`config.mk`:
```
export PLATFORM = ihp-sg13g2
export DESIGN_NAME = pc_fetch_ctrl
export DESIGN_NICKNAME = d
export VERILOG_FILES = /design/src/rtl/pc_fetch_ctrl_pkg.sv /design/src/rtl/pc_fetch_ctrl.sv
export SDC_FILE = /design/constraint.sdc
export NUM_CORES = 1
export LEC_CHECK = 0
export BUFFER_PORTS_ARGS = -buffer_cell sg13g2_buf_2
export CAP_MARGIN = 20
export CELL_PAD_IN_SITES_DETAIL_PLACEMENT = 0
export CELL_PAD_IN_SITES_GLOBAL_PLACEMENT = 1
export CORE_ASPECT_RATIO = 1.1
export CORE_UTILIZATION = 35
export CTS_BUF_LIST = sg13g2_buf_8
export DETAILED_ROUTE_END_ITERATION = 10
export GPL_TIMING_DRIVEN = 0
export PLACE_DENSITY = 0.76
export SYNTH_ARGS = -nofsm -noshare
export SYNTH_HDL_FRONTEND = slang
export SYNTH_SLANG_ARGS = --single-unit
export TNS_END_PERCENT = 30
```
`constraint.sdc`:
```
create_clock -name clk -period 1.3 [get_ports clk]
set_input_delay 0.13 -clock clk [delete_from_list [all_inputs] [get_ports clk]]
set_output_delay 0.13 -clock clk [all_outputs]
set_load 0.005 [all_outputs]
```
`src/rtl/pc_fetch_ctrl_pkg.sv`:
```
// pc_fetch_ctrl_pkg: shared state type and constants for the fetch sequencer.
// Imported by pc_fetch_ctrl and its testbench.
package pc_fetch_ctrl_pkg;
    localparam int XLEN_DEF = 32;
    localparam logic [XLEN_DEF-1:0] RESET_PC = 32'h0000_0000;
    localparam logic [1:0] INSTR_ALIGN = 2'b00;
    localparam int PC_INC = 4;

    typedef enum logic [2:0] {
        IDLE,
        FETCH,
        DRAIN,
        HOLD,
        FAULT
    } state_t;
endpackage

```
`src/rtl/pc_fetch_ctrl.sv`:
```
// pc_fetch_ctrl: fetch sequencer driving ProgramCounter, imem req/ack and decode valid/ready.
// Build option PC_FETCH_CTRL_MISALIGN_CHECK_EN: misaligned redirect enters a sticky FAULT.
module pc_fetch_ctrl
    import pc_fetch_ctrl_pkg::*;
#(
    parameter int XLEN = XLEN_DEF
) (
    input  logic            clk,
    input  logic            clr_n,
    input  logic [XLEN-1:0] pc,
    output logic            pc_next,
    output logic            load_en,
    output logic [XLEN-1:0] load,
    output logic            imem_req,
    output logic [XLEN-1:0] imem_addr,
    input  logic            imem_ack,
    input  logic [XLEN-1:0] imem_rdata,
    output logic            instr_valid,
    input  logic            instr_ready,
    output logic [XLEN-1:0] instr,
    output logic [XLEN-1:0] instr_pc,
    input  logic            redirect_valid,
    input  logic [XLEN-1:0] redirect_target,
    output logic            fault
);

    state_t          state, state_nx;
    logic [XLEN-1:0] tgt;
    logic [XLEN-1:0] addr_nx;
    logic            bad;
    logic            redir;
    logic            ld_addr;
    logic            take;

`ifdef PC_FETCH_CTRL_MISALIGN_CHECK_EN
    assign bad   = redirect_valid && (redirect_target[1:0] != INSTR_ALIGN);
    assign tgt   = redirect_target;
    assign fault = (state == FAULT);
`else
    localparam logic [XLEN-1:0] ADDR_MASK = {{(XLEN-2){1'b1}}, 2'b00};
    assign bad   = 1'b0;
    assign tgt   = redirect_target & ADDR_MASK;
    assign fault = 1'b0;
`endif

    assign redir = redirect_valid && !bad && (state != FAULT);

    always_comb begin
        state_nx    = state;
        ld_addr     = 1'b0;
        addr_nx     = redir ? tgt : pc;
        take        = 1'b0;
        pc_next     = 1'b0;
        load_en     = redir;
        load        = redir ? tgt : '0;
        imem_req    = 1'b0;
        instr_valid = 1'b0;
        unique case (state)
            IDLE: begin
                state_nx = FETCH;
                ld_addr  = 1'b1;
            end
            FETCH: begin
                imem_req = 1'b1;
                if (redir) begin
                    // ack in the redirect cycle is squashed in place
                    if (imem_ack) ld_addr = 1'b1;
                    else          state_nx = DRAIN;
                end else if (imem_ack) begin
                    take     = 1'b1;
                    pc_next  = 1'b1;
                    state_nx = HOLD;
                end
            end
            DRAIN: begin
                imem_req = 1'b1;
                if (imem_ack) begin
                    state_nx = FETCH;
                    ld_addr  = 1'b1;
                end
            end
            HOLD: begin
                instr_valid = 1'b1;
                if (redir || instr_ready) begin
                    state_nx = FETCH;
                    ld_addr  = 1'b1;
                end
            end
            default: ;
        endcase
`ifdef PC_FETCH_CTRL_MISALIGN_CHECK_EN
        if (bad && state != FAULT) begin
            state_nx = FAULT;
            ld_addr  = 1'b0;
            take     = 1'b0;
            pc_next  = 1'b0;
        end
`endif
    end

    always_ff @(posedge clk or negedge clr_n) begin
        if (!clr_n) begin
            state     <= IDLE;
            imem_addr <= '0;
            instr     <= '0;
            instr_pc  <= '0;
        end else begin
            state <= state_nx;
            if (ld_addr) imem_addr <= addr_nx;
            if (take) begin
                instr    <= imem_rdata;
                instr_pc <= imem_addr;
            end
        end
    end

endmodule

```
## After elaboration in Yosys (flattened, before gate mapping)

Cells that the tools add are included.
Widths: inputs -> output; s select.

| storage, ports and cells | value |
|---|---|
| output and inout bits | 133 |
| input bits | 101 |
| register bits after elaboration | 99 |
| word-level logic and storage cells | 34 |

| cells by class | value |
|---|---|
| reductions and logical operators | 6 |
| equal/unequal tests | 8 |
| mux-type cells | 16 |

Operator list:

| cell | number |
|---|---|
| $mux 32 | 2 |
| $mux 3 | 5 |
| $pmux 3 s4 | 1 |
| $ne 3x3->1 const B | 3 |
| $mux 1 | 7 |
| $eq 3x2->1 const B | 2 |
| $reduce_and 5->1 | 1 |
| $ne 2x2->1 const B | 2 |
| $pmux 1 s4 | 1 |
| $reduce_bool 4->1 | 1 |
| $eq 3x1->1 const B | 1 |
| $logic_not 3->1 | 1 |
| $reduce_or 2->1 | 1 |
| $logic_and 1x1->1 | 1 |
| $logic_or 1x1->1 | 1 |

## Depth between registers and ports, before layout

Gate-level depths: netlist (run 1).

| depth | value |
|---|---|
| depth after elaboration | 5 |
| depth in mapped cells | 5 |
| depth with buffers taken out | 3 |

## Least setup slack after synthesis (run 1)

Ideal clock, no wire load.

| timing | value |
|---|---|
| path kind | register -> register |
| start | register state[0] |
| end | register instr_pc[0] |
| data required time | 1.178 ns |
| period minus slack after synthesis | 0.944 ns |
| setup time | 0.122 ns |
| buffers on the path | 2 |
| arrival | 0.822 ns |
| slack | 0.356 ns |
| stages on the path, launching flop included | 6 |
| cells stage by stage | dfrbpq_1 > inv_2 > nor4_2 > buf_8 > buf_8 > mux2_1 |

| on the way | value |
|---|---|
| cells in the longest elaborated chain, start to end | 4 |
| elaborated cells on any way between the ends | 5 |
| those cells by class | eq/ne: 2; mux: 2; reduce/logical: 1 |

RTL lines:

| element | line | RTL |
|---|---|---|
| start, declared | pc_fetch_ctrl.sv:27 | `state_t state, state_nx;` |
| start signal, assigned | pc_fetch_ctrl.sv:108 | `state <= state_nx;` |
| $ne 3x3->1 | pc_fetch_ctrl.sv:46 | `assign redir = redirect_valid && !bad && (state != FAULT);` |
| $logic_and 1x1->1 | pc_fetch_ctrl.sv:46 |  |
| $mux 1 | pc_fetch_ctrl.sv:65 | `if (redir) begin` |
| $mux 1 (*) | pc_fetch_ctrl.sv:58 | `unique case (state)` |
| end signal, assigned | pc_fetch_ctrl.sv:112 | `instr_pc <= imem_addr;` |
| end, declared | pc_fetch_ctrl.sv:21 | `output logic [XLEN-1:0] instr_pc,` |

Mark *: on every way between the ends. The rest lies on a longest branch, timed or not.
A chain may end at the register's enable or synchronous reset.

## Final worst setup path (run 1)

| timing | value |
|---|---|
| start | input redirect_valid |
| end | output load[2] |

| on the way | value |
|---|---|
| cells in the longest elaborated chain, start to end | 2 |

RTL lines:

| element | line | RTL |
|---|---|---|
| start, declared | pc_fetch_ctrl.sv:22 | `input logic redirect_valid,` |
| $logic_and 1x1->1 | pc_fetch_ctrl.sv:46 |  |
| $mux 32 | pc_fetch_ctrl.sv:55 | `load = redir ? tgt : '0;` |
| end, declared | pc_fetch_ctrl.sv:13 | `output logic [XLEN-1:0] load,` |

Every way passes these cells.

==> results of run 1 <==
[metrics by stage]
stage	hold slack, ns	instance area, um2
after floorplan	0.2270	7878
after global placement	0.3077	9947
after detailed placement	0.3096	10190
after CTS	0.06361	10780
after global routing	0.06445	10840
final	0.08419	10840
[cells in the mapped netlist]
library cell	instances	share of area [%]
buf_8	9	2.7
and2_1	30	3.5
dfrbpq_1	98	61
a22oi_1	2	0.28
nor2_1	1	0.092
nor4_2	1	0.28
inv_2	1	0.092
a21oi_1	1	0.12
nor2b_1	3	0.35
nand3_1	2	0.23
a21o_1	1	0.16
buf_1	8	0.74
nand2_1	1	0.092
buf_4	1	0.18
o21ai_1	2	0.23
buf_2	4	0.46
tielo	1	0.092
mux2_1	126	29
xor2_1	1	0.18
inv_1	2	0.14
[layout make-up]
| type | count | area [um2] | area share (%) |
|---|---|---|---|
| Timing Repair Buffer | 264 | 2471 | 22.80 |
| Buffer | 22 | 330.2 | 3.046 |
| Multi-Input combinational cell | 171 | 2716 | 25.05 |
| Tie cell | 3 | 21.77 | 0.2008 |
| Sequential cell | 98 | 4803 | 44.30 |
| Inverter | 3 | 21.77 | 0.2008 |
| Clock inverter | 14 | 76.20 | 0.7029 |
| Clock buffer | 17 | 401.0 | 3.699 |
[layer usage]
metal / vias up / GRT usage [%]
Metal3: 14 / 12.36
Metal4: 0 / 0
Metal2: 1490 / 18.11
Metal1: 1690 / -
Metal5: - / 0
[registers in the layout, indices dropped and copies added (netlist names)]
signal	cells
imem_addr	32
instr	32
instr_pc	32
state	2
[final timing paths]
path	end	start
worst max-delay path	load[2]	redirect_valid
worst min-delay path	state[0]	imem_ack
worst max register to register	instr[20]	state[0]
worst min register to register	instr_pc[24]	instr_pc[24]
max in group asynchronous	instr_pc[24]	clr_n
min in group asynchronous	instr_pc[30]	clr_n
[worst register-to-register path: stages (launching register included)]
cell	delay, ns
dfrbpq_2	0.22
inv_4	0.04
nor4_2	0.20
buf_1	0.11
buf_1	0.07
buf_2	0.09
buf_2	0.15
mux2_1	0.19
[power by group through the flow]
stage	combinational [mW]	clock, mW	sequential, mW
after global routing	2.27	1.92	5.92
after floorplan	0.864	0	5.81
after CTS	2.14	1.82	5.84
after global placement	2.06	0	5.84
final	2.09	1.75	5.82
after detailed placement	2.11	0	5.86
[logic make-up (layout without fill, tap and decap cells)]
group / after synthesis / after routing
muxes: 126 / 126
DFF: 98 / 98
and+or+nand+nor: 38 / 38
buffers and inverters: 25 / 320
AOI/OAI and AO/OA: 6 / 6
other: 1 / 3
xor gates and xnor gates: 1 / 1
[timing repair]
action | in CTS | in global routing
setup buffers | 2 | 0
hold buffers | 0 | 0
setup endpoints to repair | 84 | 74
pin swaps | 1 | 1
gates resized for setup | 26 | 11
==> metrics.csv, run 1 <==
metric,value,unit
clock root cell,buf_8,
final-report setup violation count,0,
"commonest cells after routing, fill and taps aside","237 x buf_2, 126 x mux2_1, 97 x dfrbpq_1",
Power Internal,7.786,mW
slowest CP cell,buf_4,
Max Slew Vio Count,0,
dpl cells,559,
RSZ-0062 raised after global routing,no,
post-detail-place hpwl,16000,um
Setup TNS,0,ns
max incr delay on CP,0.13,ns
period utilization,91.68,%
post-layout power,9.667,mW
GPL Wtd Cong,0.5886,
hold path depth,2,
H-tree levels,4,
Peak VDD IR,9.027,mV
WL Metal4,124,um
family with the most delay on the worst path,buffers and inverters,
largest net degree at the start of global routing,17,
Synth warnings,1,
largest family of logic cells by synthesized area,multiplexers,
CP Depth,9,
clock tree buffer depth,2,
CTS Buf Count,17,
fmax,0.8390,GHz
"CTS clk-pin slew, worst paths",0.03,ns
max-fanout violation count,1,
Die H,192.2,um
Worst EP arrival,1.06,ns
# Taps,0,
clock network power share,18.1,%
combinational group share of total power,21.6,%
pwr dens,891.7,mW/mm2
GRT overflow,0,
via count,3194,
core area,0.02209,mm2
first-pass GRT wire length,27960,um
vias per cell,5.395,
port bufs,228,
Place WS,-0.4662,ns
Post-Route WL,19390,um
Die Wd,177.9,um
clock skew,0.005813,ns
initial DRC count,121,
Yosys reg bits,98,
DIE AREA,0.03420,mm2
crit-path max FO,8,
P&R area growth vs syn,37.86,%
utilization after layout,49.07,%
DRC,0,
Sw Ratio,19.45,%
"commonest non-fill, non-tap cell in the layout",buf_2,
Metal3 WL,8969,um
register share of total power,60.2,%
Compound-Gate Fraction of Synth Area,0.7835,%
failing checks,fanout limit,
Final Hold Vio Count,0,
clock sinks,98,
Startpoint Class,input port,
post-synthesis xor/xnor area fraction,0.1846,%
multiplexer share of the synthesized area,29.07,%
I/O pin count,234,
Final Worst Setup Slack,0.1081,ns
Synth Area per Inst,26.66,um2
Metal2 Wirelength,10290,um
CTS tree,done,
Starting Density,35.59,%
worst path required time,1.17,ns
"Buf+Inv Stages, Crit Path",8,
final cell count without fillers,592,
crit path kind,input port to output pin,
Detailed Routing Iterations Pass 1,4,
row count,41,
R2R setup slack,0.11,ns
"Seq/Total Area, Yosys",61.05,%
leakage power,784.1,nW
final worst path period need,1.192,ns
cells on worst reg2reg path,7,
synthesized instance count,295,
cell area after synthesis,0.007864,mm2
GR Util All Layers,7.482,%
Max Cap Viol,0,
Synth cell types,20,
fill count,1272,
initial antenna violation count,0,
Slew Limit Headroom,90.09,%
Worst Setup End Kind,output pin,
most frequent CP cell,buf_2,
top routing layer used,Metal4,
worst slew pin tran,0.2486,ns
WL per Instance,32.75,um
Worst-Skew Late Latency,0.23,ns
n_diodes,0,
Switch Pwr,1.881,mW
vias in the first global route,3669,
share of cells above drive strength 1,47.13,%
status,finished with violations,
hold crit path type,input port to flop,
antenna-violating nets left,0,
critical-path cell list,buf_2 > buf_4 > buf_8 > buf_2 > buf_8 > buf_2 > buf_4 > and2_1 > buf_2,
final layout net count,681,
post-synthesis simple-gate area fraction,4.499,%
(Power assumes the default switching activity.)
==> inputs of run 2 (changes only) <==
ABC_AREA = 1   (was unset)
PLACE_DENSITY = 0.77   (was 0.76)
SKIP_CTS_REPAIR_TIMING = 1   (was unset)
==> run 2 against run 1 <==
Compared with the run above:
- the flow still finishes with violations (fanout limit)
- via count rose by 19%
- flip-flop and latch count did not move
- synthesized area rose by 6.6%
- sequential power up 14%
- clock power hardly changed
- die area grew 5.3%
- utilization decreased by 0.33 points
- first-iteration DRC count shrank 7.4%
- routed wire length increased by 12%
- worst setup slack got worse by 0.069 ns
- fmax down 5.5%
- register-to-register slack about the same
- critical path type is now flop to output pin
- largest power group unchanged
==> metrics.csv, run 2 <==
metric,value,unit,change
hold crit path type,input port to flop,,
critical-path cell list,inv_2 > nand2_2 > nor2_2 > nand2_2 > buf_8 > buf_16 > buf_16 > buf_8 > inv_1 > buf_2,,
initial DRC count,112,,-7.4%
R2R setup slack,0.10,ns,about the same
row count,42,,+2.4%
initial antenna violation count,0,,unchanged
RSZ-0062 raised after global routing,yes,,
share of cells above drive strength 1,46.39,%,-0.74 points
Worst EP arrival,1.13,ns,+0.07 ns
clock root cell,buf_8,,
CTS Buf Count,17,,unchanged
final layout net count,809,,+19%
n_diodes,0,,unchanged
"CTS clk-pin slew, worst paths",0.03,ns,about the same
top routing layer used,Metal4,,
CTS tree,done,,
Slew Limit Headroom,90.00,%,about the same
"Seq/Total Area, Yosys",57.30,%,-3.8 points
"commonest non-fill, non-tap cell in the layout",buf_2,,
vias per cell,5.264,,-2.4%
status,finished with violations,,
P&R area growth vs syn,35.64,%,
crit path kind,flop to output pin,,
GR Util All Layers,7.905,%,+0.42 points
max-fanout violation count,1,,unchanged
first-pass GRT wire length,31640,um,+13%
RR Startpoint,state[1],,
core area,0.02332,mm2,+5.5%
post-detail-place hpwl,18110,um,+13%
WL Metal4,96,um,-23%
largest cells by area after synthesis,"dfrbpq_1 57%, mux2_1 14%, nand2b_2 4.9%, nand2_2 4.2%, nand3_1 4.1%",,
GRT overflow,0,,unchanged
vias in the first global route,4136,,+13%
Synth cell types,21,,+5.0%
max incr delay on CP,0.20,ns,+0.07 ns
largest net degree at the start of global routing,17,,unchanged
Setup TNS,0,ns,unchanged
I/O pin count,234,,unchanged
Largest regs,"imem_addr (32), instr (32), instr_pc (32)",,
clock tree buffer depth,2,,unchanged
Synth top area share,57.30,%,-3.8 points
cell area after synthesis,0.008379,mm2,+6.6%
Yosys reg bits,98,,unchanged
DRC,0,,unchanged
fmax,0.7930,GHz,-5.5%
"commonest cells after routing, fill and taps aside","237 x buf_2, 96 x dfrbpq_1, 64 x mux2_1",,
worst path required time,1.17,ns,about the same
most frequent cell after synthesis,dfrbpq_1,,
slowest CP cell,dfrbpq_2,,
H-tree levels,4,,unchanged
period utilization,97.00,%,+5.3 points
Die H,197.3,um,+2.6%
Post-Route WL,21660,um,+12%
Detailed Routing Iterations Pass 1,4,,unchanged
cells on worst reg2reg path,9,,+2
port bufs,227,,-0.44%
# Taps,0,,unchanged
synthesized instance count,414,,+40%
Peak VDD IR,9.603,mV,+6.4%
fill count,1368,,+7.5%
Synth Area per Inst,20.24,um2,-24%
critical path startpoint,state[1],,
Metal2 Wirelength,11960,um,+16%
Worst Setup End Kind,output pin,,
Final Hold Vio Count,0,,unchanged
Post-synth top cells,"98 x dfrbpq_1, 64 x mux2_1, 43 x nand2_1, 38 x nand3_1, 36 x inv_1",,
final hold slack,0.09309,ns,+0.008902 ns
antenna-violating nets left,0,,unchanged
clock sinks,98,,unchanged
leakage power,827.2,nW,+5.5%
Worst-Skew Late Latency,0.23,ns,about the same
final-report setup violation count,0,,unchanged
Startpoint Class,flop,,
pwr dens,1064,mW/mm2,+19%
worst slew pin tran,0.2507,ns,+0.002092 ns
final worst path period need,1.261,ns,+0.06914 ns
Starting Density,35.93,%,+0.34 points
Max Slew Vio Count,0,,unchanged
via count,3790,,+19%
crit-path max FO,8,,unchanged
RR Endpoint,instr[10],,
Metal3 WL,9611,um,+7.2%
Max Cap Viol,0,,unchanged
ys flop type,dfrbpq_1,,
WL per Instance,30.09,um,-8.1%
Die Wd,182.5,um,+2.6%
CP Capture Point,pc_next,,
failing checks,fanout limit,,
clock skew,0.003728,ns,-0.002085 ns
"area leader, netlist",dfrbpq_1,,
Synth warnings,1,,unchanged
DIE AREA,0.03601,mm2,+5.3%
GPL Wtd Cong,0.6004,,+2.0%
-- run 2: cell type report --
class                   count  area [um2]  area share (%)
flip-flops and latches     98        4805           42.27
multi-input cells         249        2981           26.23
repair buffers            273        2453           21.58
plain buffers              29       424.6           3.736
clock buffers              17       401.0           3.528
inverters                  37       203.2           1.788
clock inverters            14       76.20          0.6705
tie cells                   3       21.77          0.1916
-- run 2: worst max-delay path: cells and delay by family, from the launching register on --
family / cells / cell delay, ns
buffers and inverters: 7 / 0.47
and+or+nand+nor: 3 / 0.21
DFF: 1 / 0.20
-- run 2: through the flow --
stage | instances | total power [mW] | utilization, % | worst slack (ns) | instance area [um2]
after global routing | 720 | 12.72 | 48.74 | -0.06010 | 11370
after global placement | 643 | 10.14 | 44.83 | -0.2686 | 10450
after CTS | 714 | 12.15 | 48.12 | -0.5482 | 11220
after floorplan | 416 | 8.396 | - | 0.3762 | 8393
final | 720 | 12.09 | 48.74 | 0.03896 | 11370
after detailed placement | 683 | 10.34 | 46.07 | -0.4453 | 10740
-- run 2: cell families after synthesis --
group                     after synthesis  synth area share [%]
muxes                                  64                 13.86
AOI/OAI and AO/OA                      31                 3.356
and+or+nand+nor                       153                 18.10
buffers and inverters                  66                 7.124
other                                   1               0.08662
DFF                                    98                 57.30
xor gates and xnor gates                1                0.1732
-- run 2: report_power, final --
part | internal [mW] | switching (mW)
clock | 0.986 | 0.793
combinational | 2.09 | 1.60
sequential | 6.07 | 0.554
-- run 2: how the worst min path moves through the flow --
stage	from	end	slack, ns	cells past startpoint
2_1_floorplan	clr_n	imem_addr[0]	0.23	0
3_3_place_gp	imem_addr[1]	imem_addr[1]	0.30	2
3_5_place_dp	imem_addr[1]	imem_addr[1]	0.31	2
4_1_cts	imem_rdata[15]	instr[15]	0.07	2
5_1_grt	imem_rdata[15]	instr[15]	0.07	2
6_report	imem_rdata[15]	instr[15]	0.09	2
-- run 2: layer usage --
metal | track usage (%) | up-vias
Metal4 | 0 | 0
Metal2 | 19.70 | 1741
Metal1 | - | 2025
Metal5 | 0 | -
Metal3 | 12.67 | 24
==> inputs of run 3 (changes only) <==
CORE_ASPECT_RATIO = 0.8   (was 1.1)
SETUP_SLACK_MARGIN = 0.2   (was unset)
==> run 3 against run 2 <==
Compared with the run above:
- the run still ends with fanout limit unresolved
- combinational power increased by 7.6%
- clock-buffer cell count unchanged
- largest power group unchanged
- non-clock buffer count is 14 higher
- critical path depth stayed put
- first-iteration DRC count rose by 51%
- via count rose by 3.2%
- hold slack worse by 0.0081 ns
==> metrics.csv, run 3 (synthesis gave the netlist of run 2 again) <==
metric,value,unit,change
crit path kind,flop to output pin,,
Metal3 WL,10830,um,+13%
GPL Wtd Cong,0.5866,,-2.3%
Worst Setup End Kind,output pin,,
Slew Limit Headroom,88.62,%,-1.4 points
# Taps,0,,unchanged
fill count,1352,,-1.2%
post-layout power,12.41,mW,+2.6%
clock root cell,buf_8,,
P&R area growth vs syn,40.62,%,
status,finished with violations,,
WL per Instance,31.20,um,+3.7%
final cell count without fillers,734,,+1.9%
Worst-Skew Late Latency,0.24,ns,about the same
Starting Density,35.73,%,-0.20 points
pwr dens,1053,mW/mm2,-1.0%
"CTS clk-pin slew, worst paths",0.03,ns,about the same
DRC,0,,unchanged
row count,36,,-14%
final-report setup violation count,0,,unchanged
CTS Buf Count,17,,unchanged
largest net degree at the start of global routing,17,,unchanged
final layout net count,823,,+1.7%
worst slew pin tran,0.2853,ns,+0.03464 ns
RSZ-0062 raised after global routing,yes,,
Startpoint Class,flop,,
"commonest cells after routing, fill and taps aside","238 x buf_2, 96 x dfrbpq_1, 64 x mux2_1",,
Peak VDD IR,11.91,mV,+24%
post-detail-place hpwl,18440,um,+1.9%
Post-Route WL,22900,um,+5.7%
Metal2 Wirelength,11920,um,-0.28%
via count,3911,,+3.2%
final hold slack,0.08496,ns,-0.008128 ns
Final Hold Vio Count,0,,unchanged
fmax,0.8173,GHz,+3.1%
leakage power,819.9,nW,-0.89%
share of cells above drive strength 1,47.28,%,+0.89 points
GR Util All Layers,8.128,%,+0.22 points
Max Slew Vio Count,0,,unchanged
vias per cell,5.328,,+1.2%
Detailed Routing Iterations Pass 1,6,,+2
first-pass GRT wire length,32220,um,+1.8%
failing checks,fanout limit,,
period utilization,94.12,%,-2.9 points
dpl cells,682,,-0.15%
Die Wd,208.0,um,+14%
hold crit path type,input port to flop,,
final worst path period need,1.224,ns,-0.03742 ns
utilization after layout,50.25,%,+1.5 points
core area,0.02345,mm2,+0.56%
I/O pin count,234,,unchanged
"commonest non-fill, non-tap cell in the layout",buf_2,,
Max Cap Viol,0,,unchanged
top routing layer used,Metal4,,
initial DRC count,169,,+51%
port bufs,227,,unchanged
initial antenna violation count,0,,unchanged
CTS tree,done,,
Setup TNS,0,ns,unchanged
DIE AREA,0.03606,mm2,+0.15%
antenna-violating nets left,0,,unchanged
WL Metal4,145,um,+51%
n_diodes,0,,unchanged
GRT overflow,0,,unchanged
H-tree levels,4,,unchanged
crit-path max FO,7,,-1
clock skew,0.003756,ns,+0.00002746 ns
vias in the first global route,4249,,+2.7%
clock sinks,98,,unchanged
max-fanout violation count,1,,unchanged
Worst EP arrival,1.09,ns,-0.04 ns
Die H,173.4,um,-12%
Largest regs,"imem_addr (32), instr (32), instr_pc (32)",,
clock tree buffer depth,2,,unchanged
worst path required time,1.17,ns,about the same
## run 3: through the flow
stage | instance area (um2) | setup WS, ns
after floorplan | 8393 | 0.3762
after global placement | 10450 | -0.2971
after detailed placement | 10740 | -0.4873
after CTS | 11210 | -0.5608
after global routing | 11780 | -0.005330
final | 11780 | 0.07638
## run 3: layer usage
layer,GRT usage [%],up-vias
Metal3,14.25,33
Metal4,0,0
Metal2,18.57,1818
Metal5,0,-
Metal1,-,2060
## run 3: critical path, stage by stage (launching register included)
cell	delay, ns
dfrbpq_2	0.21
inv_2	0.04
nand2_2	0.08
nor2_2	0.07
nand2_2	0.07
buf_8	0.09
buf_16	0.08
buf_16	0.07
buf_16	0.07
inv_8	0.02
buf_8	0.06
## run 3: power breakdown
part / total [mW] / internal, mW / switching, mW
Sequential: 6.63 / 6.07 / 0.565
Combinational: 3.97 / 2.29 / 1.68
Clock: 1.81 / 0.987 / 0.820
Total: 12.4 / 9.34 / 3.07
## run 3: worst paths after layout
kind                       slack (ns)  cells past startpoint            end     startpoint
hold / removal                   0.08                      2       instr[5]  imem_rdata[5]
min in group asynchronous        0.25                      2    instr_pc[9]          clr_n
max in group asynchronous        0.16                      5   imem_addr[8]          clr_n
setup / recovery                 0.08                     10        pc_next       state[1]
hold reg to reg                  0.32                      1      instr[29]      instr[29]
setup reg to reg                 0.11                     10  imem_addr[25]       state[1]
## run 3: final cells by class
type                            instances  area [um2]  share of cell area, %
Sequential cell                        98        4805                  40.78
Buffer                                 29       468.1                  3.973
Multi-Input combinational cell        249        2981                  25.30
Inverter                               37       215.9                  1.832
Clock buffer                           17       401.0                  3.403
Timing Repair Buffer                  287        2814                  23.88
Clock inverter                         14       76.20                 0.6468
Tie cell                                3       21.77                 0.1848
